==> src/rtl/interleaver_ctrl.sv <==
// Convolutional (Forney) interleaver controller.
// Time-shares one external read-first single-port RAM across BRANCHES delay
// lines. Branch b owns a circular region of b*DEPTH bytes starting at
// base(b) = DEPTH*b*(b-1)/2, so the regions pack back to back with no gaps.
// Branch 0 is a pass-through and never touches the RAM.
module interleaver_ctrl #(
  parameter int BRANCHES = 12,
  parameter int DEPTH    = 17,
  parameter int ADDR_W   = 11
) (
  input  logic              clk,
  input  logic              reset,
  input  logic              upstream_rdy,
  input  logic [7:0]        upstream_data,
  input  logic              upstream_sync,
  output logic              upstream_acpt,
  output logic              downstream_rdy,
  output logic [7:0]        downstream_data,
  input  logic              downstream_acpt,
  output logic [ADDR_W-1:0] ram_addr,
  output logic              ram_we,
  output logic [7:0]        ram_wdata,
  input  logic [7:0]        ram_rdata,
  output logic              init_done
);

  localparam int RAM_SIZE = DEPTH * BRANCHES * (BRANCHES - 1) / 2;
  localparam int BR_W     = (BRANCHES > 2) ? $clog2(BRANCHES) : 1;

  typedef enum logic [1:0] {
    S_INIT = 2'd0,
    S_IDLE = 2'd1,
    S_MEM  = 2'd2,
    S_OUT  = 2'd3
  } state_t;

  state_t            state_r;
  state_t            state_s;
  logic [ADDR_W-1:0] clr_cnt_r;
  logic [BR_W-1:0]   comm_r;
  logic [BR_W-1:0]   br_r;
  logic [BR_W-1:0]   br_sel_s;
  logic [7:0]        byte_r;
  logic [7:0]        dout_r;
  logic              init_done_r;
  logic [ADDR_W-1:0] ptr_r [BRANCHES];

  // First RAM word of branch b's circular delay region.
  function automatic logic [ADDR_W-1:0] base_addr(input logic [BR_W-1:0] b);
    int bi;
    bi = int'(b);
    return ADDR_W'(DEPTH * bi * (bi - 1) / 2);
  endfunction

  // Last valid pointer value of branch b before it wraps back to 0.
  function automatic logic [ADDR_W-1:0] ptr_last(input logic [BR_W-1:0] b);
    int bi;
    bi = int'(b);
    return ADDR_W'(bi * DEPTH - 1);
  endfunction

  assign downstream_rdy  = (state_r == S_OUT);
  assign downstream_data = dout_r;
  assign init_done       = init_done_r;

  // Next-state logic plus the same-cycle RAM port and upstream acceptance.
  always_comb begin
    state_s       = state_r;
    upstream_acpt = 1'b0;
    ram_we        = 1'b0;
    ram_addr      = '0;
    ram_wdata     = 8'h00;
    if (upstream_sync) begin
      br_sel_s = '0;
    end else begin
      br_sel_s = comm_r;
    end
    if (reset) begin
      state_s = S_INIT;
    end else begin
      case (state_r)
        S_INIT: begin
          ram_we   = 1'b1;
          ram_addr = clr_cnt_r;
          if (clr_cnt_r == ADDR_W'(RAM_SIZE - 1)) begin
            state_s = S_IDLE;
          end else begin
            state_s = S_INIT;
          end
        end
        S_IDLE: begin
          upstream_acpt = 1'b1;
          if (upstream_rdy) begin
            state_s = S_MEM;
            // Write the new byte; the read-first RAM returns the oldest byte
            // of this branch on the following cycle.
            if (br_sel_s != '0) begin
              ram_we    = 1'b1;
              ram_addr  = base_addr(br_sel_s) + ptr_r[br_sel_s];
              ram_wdata = upstream_data;
            end else begin
              ram_we = 1'b0;
            end
          end else begin
            state_s = S_IDLE;
          end
        end
        S_MEM: begin
          state_s = S_OUT;
        end
        S_OUT: begin
          if (downstream_acpt) begin
            state_s = S_IDLE;
          end else begin
            state_s = S_OUT;
          end
        end
        default: begin
          state_s = S_INIT;
        end
      endcase
    end
  end

  // State register, clear counter, branch pointers, commutator and output byte.
  always_ff @(posedge clk) begin
    if (reset) begin
      state_r     <= S_INIT;
      clr_cnt_r   <= '0;
      comm_r      <= '0;
      br_r        <= '0;
      byte_r      <= 8'h00;
      dout_r      <= 8'h00;
      init_done_r <= 1'b0;
      for (int i = 0; i < BRANCHES; i++) begin
        ptr_r[i] <= '0;
      end
    end else begin
      state_r <= state_s;
      case (state_r)
        S_INIT: begin
          clr_cnt_r <= clr_cnt_r + ADDR_W'(1);
          if (clr_cnt_r == ADDR_W'(RAM_SIZE - 1)) begin
            init_done_r <= 1'b1;
          end
        end
        S_IDLE: begin
          if (upstream_rdy) begin
            br_r   <= br_sel_s;
            byte_r <= upstream_data;
          end
        end
        S_MEM: begin
          if (br_r != '0) begin
            dout_r <= ram_rdata;
            if (ptr_r[br_r] == ptr_last(br_r)) begin
              ptr_r[br_r] <= '0;
            end else begin
              ptr_r[br_r] <= ptr_r[br_r] + ADDR_W'(1);
            end
          end else begin
            dout_r <= byte_r;
          end
          // A sync byte realigns the commutator: the next byte lands on branch 1.
          if (br_r == BR_W'(BRANCHES - 1)) begin
            comm_r <= '0;
          end else begin
            comm_r <= br_r + BR_W'(1);
          end
        end
        default: begin
        end
      endcase
    end
  end

endmodule

==> config.mk <==
export PLATFORM = ihp-sg13g2
export DESIGN_NAME = interleaver_ctrl
export DESIGN_NICKNAME = d
export VERILOG_FILES = /design/src/rtl/interleaver_ctrl.sv
export SDC_FILE = /design/constraint.sdc
export NUM_CORES = 1
export LEC_CHECK = 0
export BUFFER_PORTS_ARGS = -buffer_cell sg13g2_buf_2
export CAP_MARGIN = 10
export CORE_ASPECT_RATIO = 1.2
export CORE_MARGIN = 25
export CORE_UTILIZATION = 42
export CTS_CLUSTER_DIAMETER = 80
export DETAILED_ROUTE_END_ITERATION = 10
export GPL_ROUTABILITY_DRIVEN = 0
export GPL_TIMING_DRIVEN = 0
export PLACE_DENSITY = 0.65
export SLEW_MARGIN = 20
export SYNTH_ARGS = -nofsm -noshare
export SYNTH_HDL_FRONTEND = slang
export SYNTH_SLANG_ARGS = --single-unit
==> constraint.sdc <==
create_clock -name clk -period 5.6 [get_ports clk]
set_input_delay 1.12 -clock clk [delete_from_list [all_inputs] [get_ports clk]]
set_output_delay 1.12 -clock clk [all_outputs]
set_load 0.01 [all_outputs]
==> reports/qor.json, run 1 <==
{
  "synth_sequential_area_ratio": {"value": 42.1, "unit": "%"},
  "criticalPathCategory": {"value": "in -> out"},
  "first_global_vias": {"value": 11974},
  "rsz0062_at_grt": {"value": "no"},
  "finalCriticalPeriod": {"value": 5.03, "unit": "ns"},
  "wire_length_of_the_first_global_routing_pass": {"value": 97800, "unit": "um"},
  "pwr-share-clk": {"value": 38.1, "unit": "%"},
  "synth.avg_cell_area": {"value": 17.2, "unit": "sq um"},
  "antenna_found_initial": {"value": 0},
  "remaining_overflow_grt": {"value": 0},
  "initial_core_utilization": {"value": 42.4, "unit": "%"},
  "vias": {"value": 12404},
  "power.combinational.fraction": {"value": 2.1, "unit": "%"},
  "tritoncts": {"value": "done"},
  "post-cts-setup-buffers": {"value": 0},
  "netlist-cell-type-count": {"value": 43},
  "netlist_instances": {"value": 1403},
  "die_h": {"value": 312, "unit": "um"},
  "fin_util": {"value": 49.9, "unit": "%"},
  "synthesis.area": {"value": 24100, "unit": "sq um"},
  "synth_seq_cells": {"value": 207},
  "vias_per_std_cell": {"value": 6.85},
  "detailedRoute.firstIterationViolations": {"value": 1245},
  "firstDrtPassIters": {"value": 5},
  "layout-area-overhead-vs-synth": {"value": 17.6, "unit": "%"},
  "clk_pin_slew": {"value": 0.03, "unit": "ns"},
  "htreeDepth": {"value": 2},
  "cp-end-kind": {"value": "output pin"},
  "setup_viol": {"value": 0},
  "grt.total_usage": {"value": 10.6, "unit": "%"},
  "leakage": {"value": 1930, "unit": "nW"},
  "netSwitchingFraction": {"value": 15.1, "unit": "%"},
  "clk_root_buffer_cell": {"value": "buf_8"},
  "ctsResizeCount": {"value": 0},
  "cts_sinks": {"value": 207},
  "core_region_area": {"value": 56800, "unit": "sq um"},
  "p_int": {"value": 2.84, "unit": "mW"},
  "mostFrequentLayoutCells": {"value": "dfrbpq_1 (207), tiehi (207), buf_1 (194)"},
  "fraction_of_the_cycle_the_final_worst_path_needs": {"value": 89.8, "unit": "%"},
  "p_sw": {"value": 0.505, "unit": "mW"},
  "timing.slew.headroom": {"value": 74.0, "unit": "%"},
  "timing.critical_path.from_type": {"value": "input port"},
  "insertedDiodeCount": {"value": 0},
  "metal4RoutedLength": {"value": 7870, "unit": "um"},
  "grt_start_max_net_pins": {"value": 9},
  "slew_viol_final": {"value": 0},
  "data_arrival_time_of_the_critical_path": {"value": 3.91, "unit": "ns"},
  "power_density_normalized_to_cell_area": {"value": 118, "unit": "nW/um^2"},
  "dp.final_hpwl": {"value": 57100, "unit": "um"},
  "worst_pin_slew": {"value": 0.651, "unit": "ns"},
  "number_of_max_fanout_violations_in_the_final_report": {"value": 0},
  "fin_nets": {"value": 1829},
  "yosysWarningCount": {"value": 1},
  "chipWidth": {"value": 269, "unit": "um"},
  "setup_tns": {"value": 0, "unit": "ns"},
  "clkLatencyLatePin": {"value": 0.31, "unit": "ns"},
  "cts.hold.buffers_added": {"value": 0},
  "share_of_layout_cells_above_drive_strength_1": {"value": 10.2, "unit": "%"},
  "die-area": {"value": 84000, "unit": "sq um"},
  "worstHoldPathType": {"value": "reg -> reg"},
  "clock.fmax": {"value": 199, "unit": "MHz"},
  "irDropWorstVdd": {"value": 2.57, "unit": "mV"},
  "route.metal3.wl": {"value": 27600, "unit": "um"},
  "totalWireLength": {"value": 69000, "unit": "um"},
  "detail_route.wirelength.metal2": {"value": 33400, "unit": "um"},
  "port_buffers": {"value": 49},
  "skew": {"value": 0.00794, "unit": "ns"},
  "drc": {"value": 0},
  "cap_viol_max_count": {"value": 0},
  "required": {"value": 4.48, "unit": "ns"},
  "status": {"value": "completed"},
  "ant_nets": {"value": 0},
  "floorplan.tapcells": {"value": 0},
  "routedWlPerCell": {"value": 38.1, "unit": "um"},
  "ioPinCount": {"value": 52},
  "cts_inserted_buffers": {"value": 32},
  "finalHoldViolCount": {"value": 0},
  "path_max_fanout": {"value": 8},
  "clock_buffer_depth": {"value": 3},
  "cell_row_count": {"value": 69},
  "p_seq_share": {"value": 59.9, "unit": "%"}
}
==> flip-flops by register name, summed over array words and instances, names as in the netlist, named ones only <==
name,cells
byte_r,8
clr_cnt_r,11
br_r,4
ptr_r,165
downstream_data,8
state_r,2
init_done,1
comm_r,4
==> cells in the mapped netlist, drive strengths merged <==
master	instances	area share, %
a21o	11	0.59
a21oi	70	2.8
a221oi	27	1.6
a22oi	20	0.90
and2	22	0.83
and3	12	0.63
and4	2	0.12
buf	151	8.0
dfrbpq	207	42
inv	22	0.51
mux2	95	7.2
mux4	37	5.8
nand2	137	4.1
nand2b	22	0.85
nand3	36	1.4
nand3b	117	6.2
nand4	6	0.27
nor2	80	2.5
nor2b	43	1.6
nor3	33	1.4
nor4	7	0.36
o21ai	189	7.1
or2	7	0.26
or3	10	0.53
or4	3	0.19
tiehi	1	0.030
xnor2	21	1.3
xor2	15	0.90
==> cell type report <==
class                      count  area [sq um]
sequential                   207         10100
inverter                      22           123
clock buffer                  34          1430
timing repair buffer         165          1290
fill                        3247         28500
buffer                       151          1920
clock inverter                 3          18.1
tie                          207          1500
multi-input combinational   1022         11900
==> worst paths after layout <==
kind	start	endpoint	slack [ns]	cells after the start
min reg2reg	ptr_r[15][7]$_DFFE_PP_	ptr_r[15][7]$_DFFE_PP_	0.30	2
max	upstream_sync	ram_addr[10]	0.57	18
max reg2reg	flip-flop	ptr_r[8][8]$_SDFFCE_PN0P_	1.31	21
min	ptr_r[15][7]$_DFFE_PP_	ptr_r[15][7]$_DFFE_PP_	0.30	2
==> stage by stage <==
step | worst slack [ns] | hold WS, ns | power [mW] | cells | area, sq um
floorplan | 1.79 | 0.270 | 2.07 | 1609 | 25600
global placement | 1.18 | 0.283 | 2.08 | 1658 | 26000
detailed placement | 0.652 | 0.291 | 2.09 | 1774 | 26900
CTS | 0.644 | 0.298 | 3.35 | 1811 | 28300
global route | 0.439 | 0.309 | 3.41 | 1811 | 28300
finish | 0.571 | 0.298 | 3.35 | 1811 | 28300
==> per-layer routing <==
metal   global-route usage [%]  part of all wire (%)  vias to the layer above
Metal4                    2.00                    11                       34
Metal5                       0                  0.31                        -
Metal2                    26.6                    48                     5891
Metal3                    15.1                    40                      691
Metal1                       -                     -                     5788
==> power by group through the flow <==
stage / Combinational (mW) / Sequential (mW) / Clock, mW
floorplan: 0.0424 / 2.02 / 0
global placement: 0.0607 / 2.02 / 0
detailed placement: 0.0656 / 2.02 / 0
CTS: 0.0658 / 2.01 / 1.28
global route: 0.0750 / 2.00 / 1.33
finish: 0.0690 / 2.01 / 1.28
==> critical path, stage by stage <==
cell and delay (ns):
buf_8 0.07, buf_1 0.19, nor2b_1 0.10, buf_2 0.12, buf_1 0.22, buf_2 0.18, buf_1 0.28, a221oi_1 0.25
o21ai_1 0.37, nand2_1 0.11, a221oi_1 0.12, nand2b_1 0.12, a22oi_1 0.07, or3_1 0.16, buf_4 0.09, or4_1 0.20
nand3_1 0.05, buf_2 0.09
==> cells by family after synthesis <==
kind of cell	count (synthesis)	synth area share, %
xor+xnor	36	2.17
flops	207	42.1
simple gates	537	21.2
buf+inv	173	8.47
compound gates	317	13.0
mux	132	13.0
other cells	1	0.0301
No activity file was read; power rests on OpenSTA's default activity.
==> run 2, diff against run 1 <==
--- a/config.mk
+++ b/config.mk
@@ -7,7 +7,7 @@
 export LEC_CHECK = 0
 export BUFFER_PORTS_ARGS = -buffer_cell sg13g2_buf_2
 export CAP_MARGIN = 10
-export CORE_ASPECT_RATIO = 1.2
+export CORE_ASPECT_RATIO = 1.4
 export CORE_MARGIN = 25
 export CORE_UTILIZATION = 42
 export CTS_CLUSTER_DIAMETER = 80
==> reports/qor.json, run 2 (synthesized netlist as in run 1, its figures left out) <==
{
  "status": {"value": "completed"},
  "number_of_max_fanout_violations_in_the_final_report": {"value": 0},
  "fraction_of_the_cycle_the_final_worst_path_needs": {"value": 88.4, "unit": "%"},
  "skew": {"value": 0.00662, "unit": "ns"},
  "ioPinCount": {"value": 52},
  "mostFrequentLayoutCells": {"value": "dfrbpq_1 (207), tiehi (207), buf_1 (194)"},
  "grt.total_usage": {"value": 11.0, "unit": "%"},
  "layout-area-overhead-vs-synth": {"value": 17.8, "unit": "%"},
  "placedInstanceArea": {"value": 26900, "unit": "sq um"},
  "vias_per_std_cell": {"value": 7.04},
  "wire_length_of_the_first_global_routing_pass": {"value": 102000, "unit": "um"},
  "remaining_overflow_grt": {"value": 0},
  "hold-worst-slack": {"value": 0.292, "unit": "ns"},
  "leakage": {"value": 1910, "unit": "nW"},
  "cell_row_count": {"value": 74},
  "reg.largest.list": {"value": "ptr_r (165), clr_cnt_r (11)"},
  "required": {"value": 4.48, "unit": "ns"},
  "htreeDepth": {"value": 2},
  "vias": {"value": 12737},
  "worst_pin_slew": {"value": 0.875, "unit": "ns"},
  "timing.critical_path.from_type": {"value": "input port"},
  "firstDrtPassIters": {"value": 7},
  "largest_register_ffs": {"value": 165},
  "tritoncts": {"value": "done"},
  "clk_pin_slew": {"value": 0.02, "unit": "ns"},
  "antenna_found_initial": {"value": 0},
  "fin_nets": {"value": 1828},
  "path_max_fanout": {"value": 8},
  "dp.final_hpwl": {"value": 60200, "unit": "um"},
  "cp-end-kind": {"value": "output pin"},
  "registers.top_by_ff_count": {"value": "ptr_r"},
  "criticalPathCategory": {"value": "in -> out"},
  "core_region_area": {"value": 56400, "unit": "sq um"},
  "first_global_vias": {"value": 11972},
  "clkLatencyLatePin": {"value": 0.26, "unit": "ns"},
  "finalHoldViolCount": {"value": 0},
  "insertedDiodeCount": {"value": 0},
  "die-area": {"value": 84200, "unit": "sq um"},
  "cap_viol_max_count": {"value": 0},
  "setup_tns": {"value": 0, "unit": "ns"},
  "detailedRoute.firstIterationViolations": {"value": 1249},
  "grt_start_max_net_pins": {"value": 9},
  "chipWidth": {"value": 252, "unit": "um"},
  "slew_viol_final": {"value": 0},
  "rsz0062_at_grt": {"value": "no"},
  "post-place-cells": {"value": 1774},
  "post-cts-setup-buffers": {"value": 0},
  "finalCriticalPeriod": {"value": 4.95, "unit": "ns"},
  "port_buffers": {"value": 49},
  "routedWlPerCell": {"value": 39.8, "unit": "um"},
  "data_arrival_time_of_the_critical_path": {"value": 3.83, "unit": "ns"},
  "die_h": {"value": 333, "unit": "um"},
  "ctsResizeCount": {"value": 0},
  "clk_root_buffer_cell": {"value": "buf_16"},
  "drc": {"value": 0},
  "timing.slew.headroom": {"value": 65.1, "unit": "%"},
  "power_density_normalized_to_cell_area": {"value": 120, "unit": "nW/um^2"},
  "final_area": {"value": 28400, "unit": "sq um"},
  "post_layout_nonfiller_instances": {"value": 1808},
  "totalWireLength": {"value": 71900, "unit": "um"},
  "initial_core_utilization": {"value": 42.8, "unit": "%"},
  "cts.hold.buffers_added": {"value": 0},
  "cts_sinks": {"value": 207},
  "worstHoldPathType": {"value": "reg -> reg"},
  "irDropWorstVdd": {"value": 7.30, "unit": "mV"},
  "clock_buffer_depth": {"value": 3},
  "floorplan.tapcells": {"value": 0},
  "share_of_layout_cells_above_drive_strength_1": {"value": 10.1, "unit": "%"},
  "total_power": {"value": 3.40, "unit": "mW"},
  "setup_viol": {"value": 0},
  "cts_inserted_buffers": {"value": 31},
  "ant_nets": {"value": 0},
  "clock.fmax": {"value": 202, "unit": "MHz"}
}
==> run 2: cell count changes in the layout (fill, tap and decap cells not counted) <==
| cell | delta |
|---|---|
| buf_16 | +4 |
| buf_8 | -5 |
| inv_1 | -1 |
| inv_2 | -1 |
==> run 2: metrics by stage <==
stage	setup WS [ns]	utilization, %
6_report	0.652	50.3
5_1_grt	0.486	50.3
2_1_floorplan	1.79	-
4_1_cts	0.678	50.3
3_5_place_dp	0.677	47.7
3_3_place_gp	1.27	46.2
==> run 2: report_power, final <==
part / total, mW / switching [mW] / internal (mW)
logic: 0.0704 / 0.0451 / 0.0251
clock network: 1.33 / 0.468 / 0.858
registers: 2.01 / 0.00126 / 2.00
total: 3.40 / 0.515 / 2.89
==> run 2: layout make-up <==
class                   instances  area, sq um
fillers                      3222        28000
multi-input cells            1022        11900
flip-flops and latches        207        10100
plain buffers                 151         1920
tie cells                     207         1500
clock buffers                  33         1500
repair buffers                165         1290
inverters                      22          123
clock inverters                 1         5.44
==> run 2: path summary, 6_finish.rpt <==
path | from | end | slack [ns] | depth (start not counted)
worst min register to register | init_done$_SDFFE_PP0P_ | init_done$_SDFFE_PP0P_ | 0.29 | 2
worst min-delay path | init_done$_SDFFE_PP0P_ | init_done$_SDFFE_PP0P_ | 0.29 | 2
worst max-delay path | upstream_sync | ram_addr[9] | 0.65 | 16
worst max register to register | flip-flop | ptr_r[11][2]$_SDFFCE_PN0P_ | 1.02 | 21
==> run 2: routing by layer <==
layer	wire [um]	share of wire [%]	up-vias	global-route usage, %
Metal5	72	0.10	-	0.0284
Metal2	36300	51	6077	30.0
Metal3	25200	35	867	13.4
Metal4	10300	14	10	2.70
Metal1	-	-	5783	-
==> run 2: worst max-delay path, stage by stage <==
cell and delay (ns):
buf_8 0.07, buf_1 0.19, nor2b_2 0.20, buf_8 0.14, buf_1 0.27, buf_1 0.30
buf_1 0.28, o21ai_1 0.13, a221oi_1 0.23, a21oi_1 0.09, nor2_1 0.19, xor2_1 0.22
nor3_1 0.08, a221oi_1 0.09, nand3_1 0.12, buf_2 0.11
==> run 3, diff against run 2 <==
--- a/config.mk
+++ b/config.mk
@@ -5,16 +5,18 @@
 export SDC_FILE = /design/constraint.sdc
 export NUM_CORES = 1
 export LEC_CHECK = 0
-export BUFFER_PORTS_ARGS = -buffer_cell sg13g2_buf_2
 export CAP_MARGIN = 10
+export CELL_PAD_IN_SITES_DETAIL_PLACEMENT = 0
+export CELL_PAD_IN_SITES_GLOBAL_PLACEMENT = 1
 export CORE_ASPECT_RATIO = 1.4
 export CORE_MARGIN = 25
 export CORE_UTILIZATION = 42
 export CTS_CLUSTER_DIAMETER = 80
 export DETAILED_ROUTE_END_ITERATION = 10
+export DONT_BUFFER_PORTS = 1
 export GPL_ROUTABILITY_DRIVEN = 0
 export GPL_TIMING_DRIVEN = 0
-export PLACE_DENSITY = 0.65
+export PLACE_DENSITY = 0.74
 export SLEW_MARGIN = 20
 export SYNTH_ARGS = -nofsm -noshare
 export SYNTH_HDL_FRONTEND = slang
==> reports/qor.json, run 3 (synthesized netlist as in run 1, its figures left out) <==
{
  "dp.final_hpwl": {"value": 59100, "unit": "um"},
  "power.combinational.fraction": {"value": 1.8, "unit": "%"},
  "floorplan.tapcells": {"value": 0},
  "vias": {"value": 12315},
  "remaining_overflow_grt": {"value": 0},
  "die-area": {"value": 84200, "unit": "sq um"},
  "total_power": {"value": 3.39, "unit": "mW"},
  "p_sw": {"value": 0.508, "unit": "mW"},
  "cts.hold.buffers_added": {"value": 0},
  "registers.top_by_ff_count": {"value": "ptr_r"},
  "cp-end-kind": {"value": "output pin"},
  "final_critical_path_setup_slack": {"value": 0.394, "unit": "ns"},
  "netSwitchingFraction": {"value": 15.0, "unit": "%"},
  "htreeDepth": {"value": 2},
  "fill_cells": {"value": 3234},
  "finalCriticalPeriod": {"value": 5.21, "unit": "ns"},
  "drc": {"value": 0},
  "finalHoldViolCount": {"value": 0},
  "clk_pin_slew": {"value": 0.02, "unit": "ns"},
  "ant_nets": {"value": 0},
  "clock_buffer_depth": {"value": 3},
  "skew": {"value": 0.00677, "unit": "ns"},
  "leakage": {"value": 1930, "unit": "nW"},
  "slew_viol_final": {"value": 0},
  "critical-path-top-cell-by-count": {"value": "buf_1"},
  "timing.critical_path.slowest_cell_delay": {"value": 0.35, "unit": "ns"},
  "rsz0062_at_grt": {"value": "no"},
  "cp_num_buf_inv": {"value": 6},
  "cap_viol_max_count": {"value": 0},
  "ioPinCount": {"value": 52},
  "clock.fmax": {"value": 192, "unit": "MHz"},
  "slowest_stage": {"value": "buf_1"},
  "fraction_of_the_cycle_the_final_worst_path_needs": {"value": 93.0, "unit": "%"},
  "setup_viol": {"value": 0},
  "cell_row_count": {"value": 74},
  "wire_length_of_the_first_global_routing_pass": {"value": 100000, "unit": "um"},
  "chipWidth": {"value": 252, "unit": "um"},
  "layout-area-overhead-vs-synth": {"value": 15.9, "unit": "%"},
  "grt_start_max_net_pins": {"value": 9},
  "final_area": {"value": 27900, "unit": "sq um"},
  "die_h": {"value": 333, "unit": "um"},
  "vias_per_std_cell": {"value": 7.00},
  "required": {"value": 4.48, "unit": "ns"},
  "path_max_fanout": {"value": 8},
  "core_region_area": {"value": 56400, "unit": "sq um"},
  "routedWlPerCell": {"value": 40.6, "unit": "um"},
  "insertedDiodeCount": {"value": 0},
  "pwr-share-clk": {"value": 39.0, "unit": "%"},
  "clk_root_buffer_cell": {"value": "buf_16"},
  "timing.slew.headroom": {"value": 69.5, "unit": "%"},
  "reg.largest.list": {"value": "ptr_r (165), clr_cnt_r (11)"},
  "timing.critical_path.from_type": {"value": "input port"},
  "post_layout_nonfiller_instances": {"value": 1759},
  "cts_sinks": {"value": 207},
  "place_worst_setup_slack": {"value": 0.372, "unit": "ns"},
  "cp_top_delay_family": {"value": "buffers and inverters"},
  "path_cells": {"value": "buf_8, buf_1, nor2b_2, buf_8, buf_1, buf_1, buf_1, mux2_1, o21ai_1, a21oi_1, a21oi_1, a21oi_1, o21ai_1, nor2b_1, a221oi_1, nand3_1"},
  "detailedRoute.firstIterationViolations": {"value": 1230},
  "totalWireLength": {"value": 71500, "unit": "um"},
  "post-place-cells": {"value": 1725},
  "number_of_max_fanout_violations_in_the_final_report": {"value": 0},
  "placedInstanceArea": {"value": 26400, "unit": "sq um"},
  "share_of_layout_cells_above_drive_strength_1": {"value": 7.56, "unit": "%"},
  "fin_util": {"value": 49.6, "unit": "%"},
  "grt.total_usage": {"value": 10.9, "unit": "%"},
  "clkLatencyLatePin": {"value": 0.26, "unit": "ns"},
  "worst_pin_slew": {"value": 0.764, "unit": "ns"},
  "firstDrtPassIters": {"value": 5},
  "p_seq_share": {"value": 59.1, "unit": "%"},
  "cts_inserted_buffers": {"value": 31},
  "status": {"value": "completed"},
  "p_int": {"value": 2.88, "unit": "mW"},
  "irDropWorstVdd": {"value": 2.25, "unit": "mV"},
  "first_global_vias": {"value": 11782},
  "post-cts-setup-buffers": {"value": 0},
  "port_buffers": {"value": 0},
  "mostFrequentLayoutCells": {"value": "dfrbpq_1 (207), tiehi (207), buf_1 (194)"},
  "fin_nets": {"value": 1779},
  "largest_register_ffs": {"value": 165},
  "power_density_normalized_to_cell_area": {"value": 121, "unit": "nW/um^2"},
  "tritoncts": {"value": "done"},
  "worstHoldPathType": {"value": "reg -> reg"},
  "criticalPathCategory": {"value": "in -> out"},
  "setup_tns": {"value": 0, "unit": "ns"},
  "data_arrival_time_of_the_critical_path": {"value": 4.09, "unit": "ns"},
  "ctsResizeCount": {"value": 0},
  "hold-worst-slack": {"value": 0.296, "unit": "ns"},
  "antenna_found_initial": {"value": 0},
  "initial_core_utilization": {"value": 42.8, "unit": "%"}
}
-- run 3: cell count changes in the layout (fill, tap and decap cells not counted), sizes merged --
cell	previous run	this run
buf	349	300
-- run 3: final cells by class --
cell class | instances | area [sq um] | area share, %
multi-input cells | 1022 | 11900 | 42.6
flip-flops and latches | 207 | 10100 | 36.3
plain buffers | 151 | 1920 | 6.86
tie cells | 207 | 1500 | 5.38
clock buffers | 33 | 1500 | 5.36
repair buffers | 116 | 842 | 3.01
inverters | 22 | 123 | 0.441
clock inverters | 1 | 5.44 | 0.0195
-- run 3: path summary, 6_finish.rpt --
| check | start | to | slack, ns | depth (start not counted) |
|---|---|---|---|---|
| worst max-delay path | upstream_sync | ram_addr[10] | 0.39 | 16 |
| worst min-delay path | byte_r[2]$_SDFFE_PP0P_ | byte_r[2]$_SDFFE_PP0P_ | 0.30 | 2 |
| worst max register to register | flip-flop | ptr_r[13][4]$_DFFE_PP_ | 1.17 | 21 |
| worst min register to register | byte_r[2]$_SDFFE_PP0P_ | byte_r[2]$_SDFFE_PP0P_ | 0.30 | 2 |
-- run 3: power groups by stage --
stage | Sequential, mW | Clock (mW) | Combinational [mW]
floorplan | 2.02 | 0 | 0.0424
global placement | 2.02 | 0 | 0.0547
detailed placement | 2.02 | 0 | 0.0594
CTS | 2.01 | 1.32 | 0.0596
global route | 2.01 | 1.38 | 0.0689
finish | 2.01 | 1.32 | 0.0628
-- run 3: tightest hold or removal path, stage by stage (launching register included) --
cell and delay, ns:
dfrbpq_1 0.17, nand2_1 0.03, a21oi_1 0.05
-- run 3: per-layer routing --
| layer | routed length, um | vias up | GRT usage [%] | part of all wire [%] |
|---|---|---|---|---|
| Metal5 | 31 | - | 0 | 0.043 |
| Metal4 | 8110 | 10 | 2.10 | 11 |
| Metal3 | 27600 | 694 | 14.9 | 39 |
| Metal2 | 35700 | 5914 | 28.1 | 50 |
| Metal1 | - | 5697 | - | - |
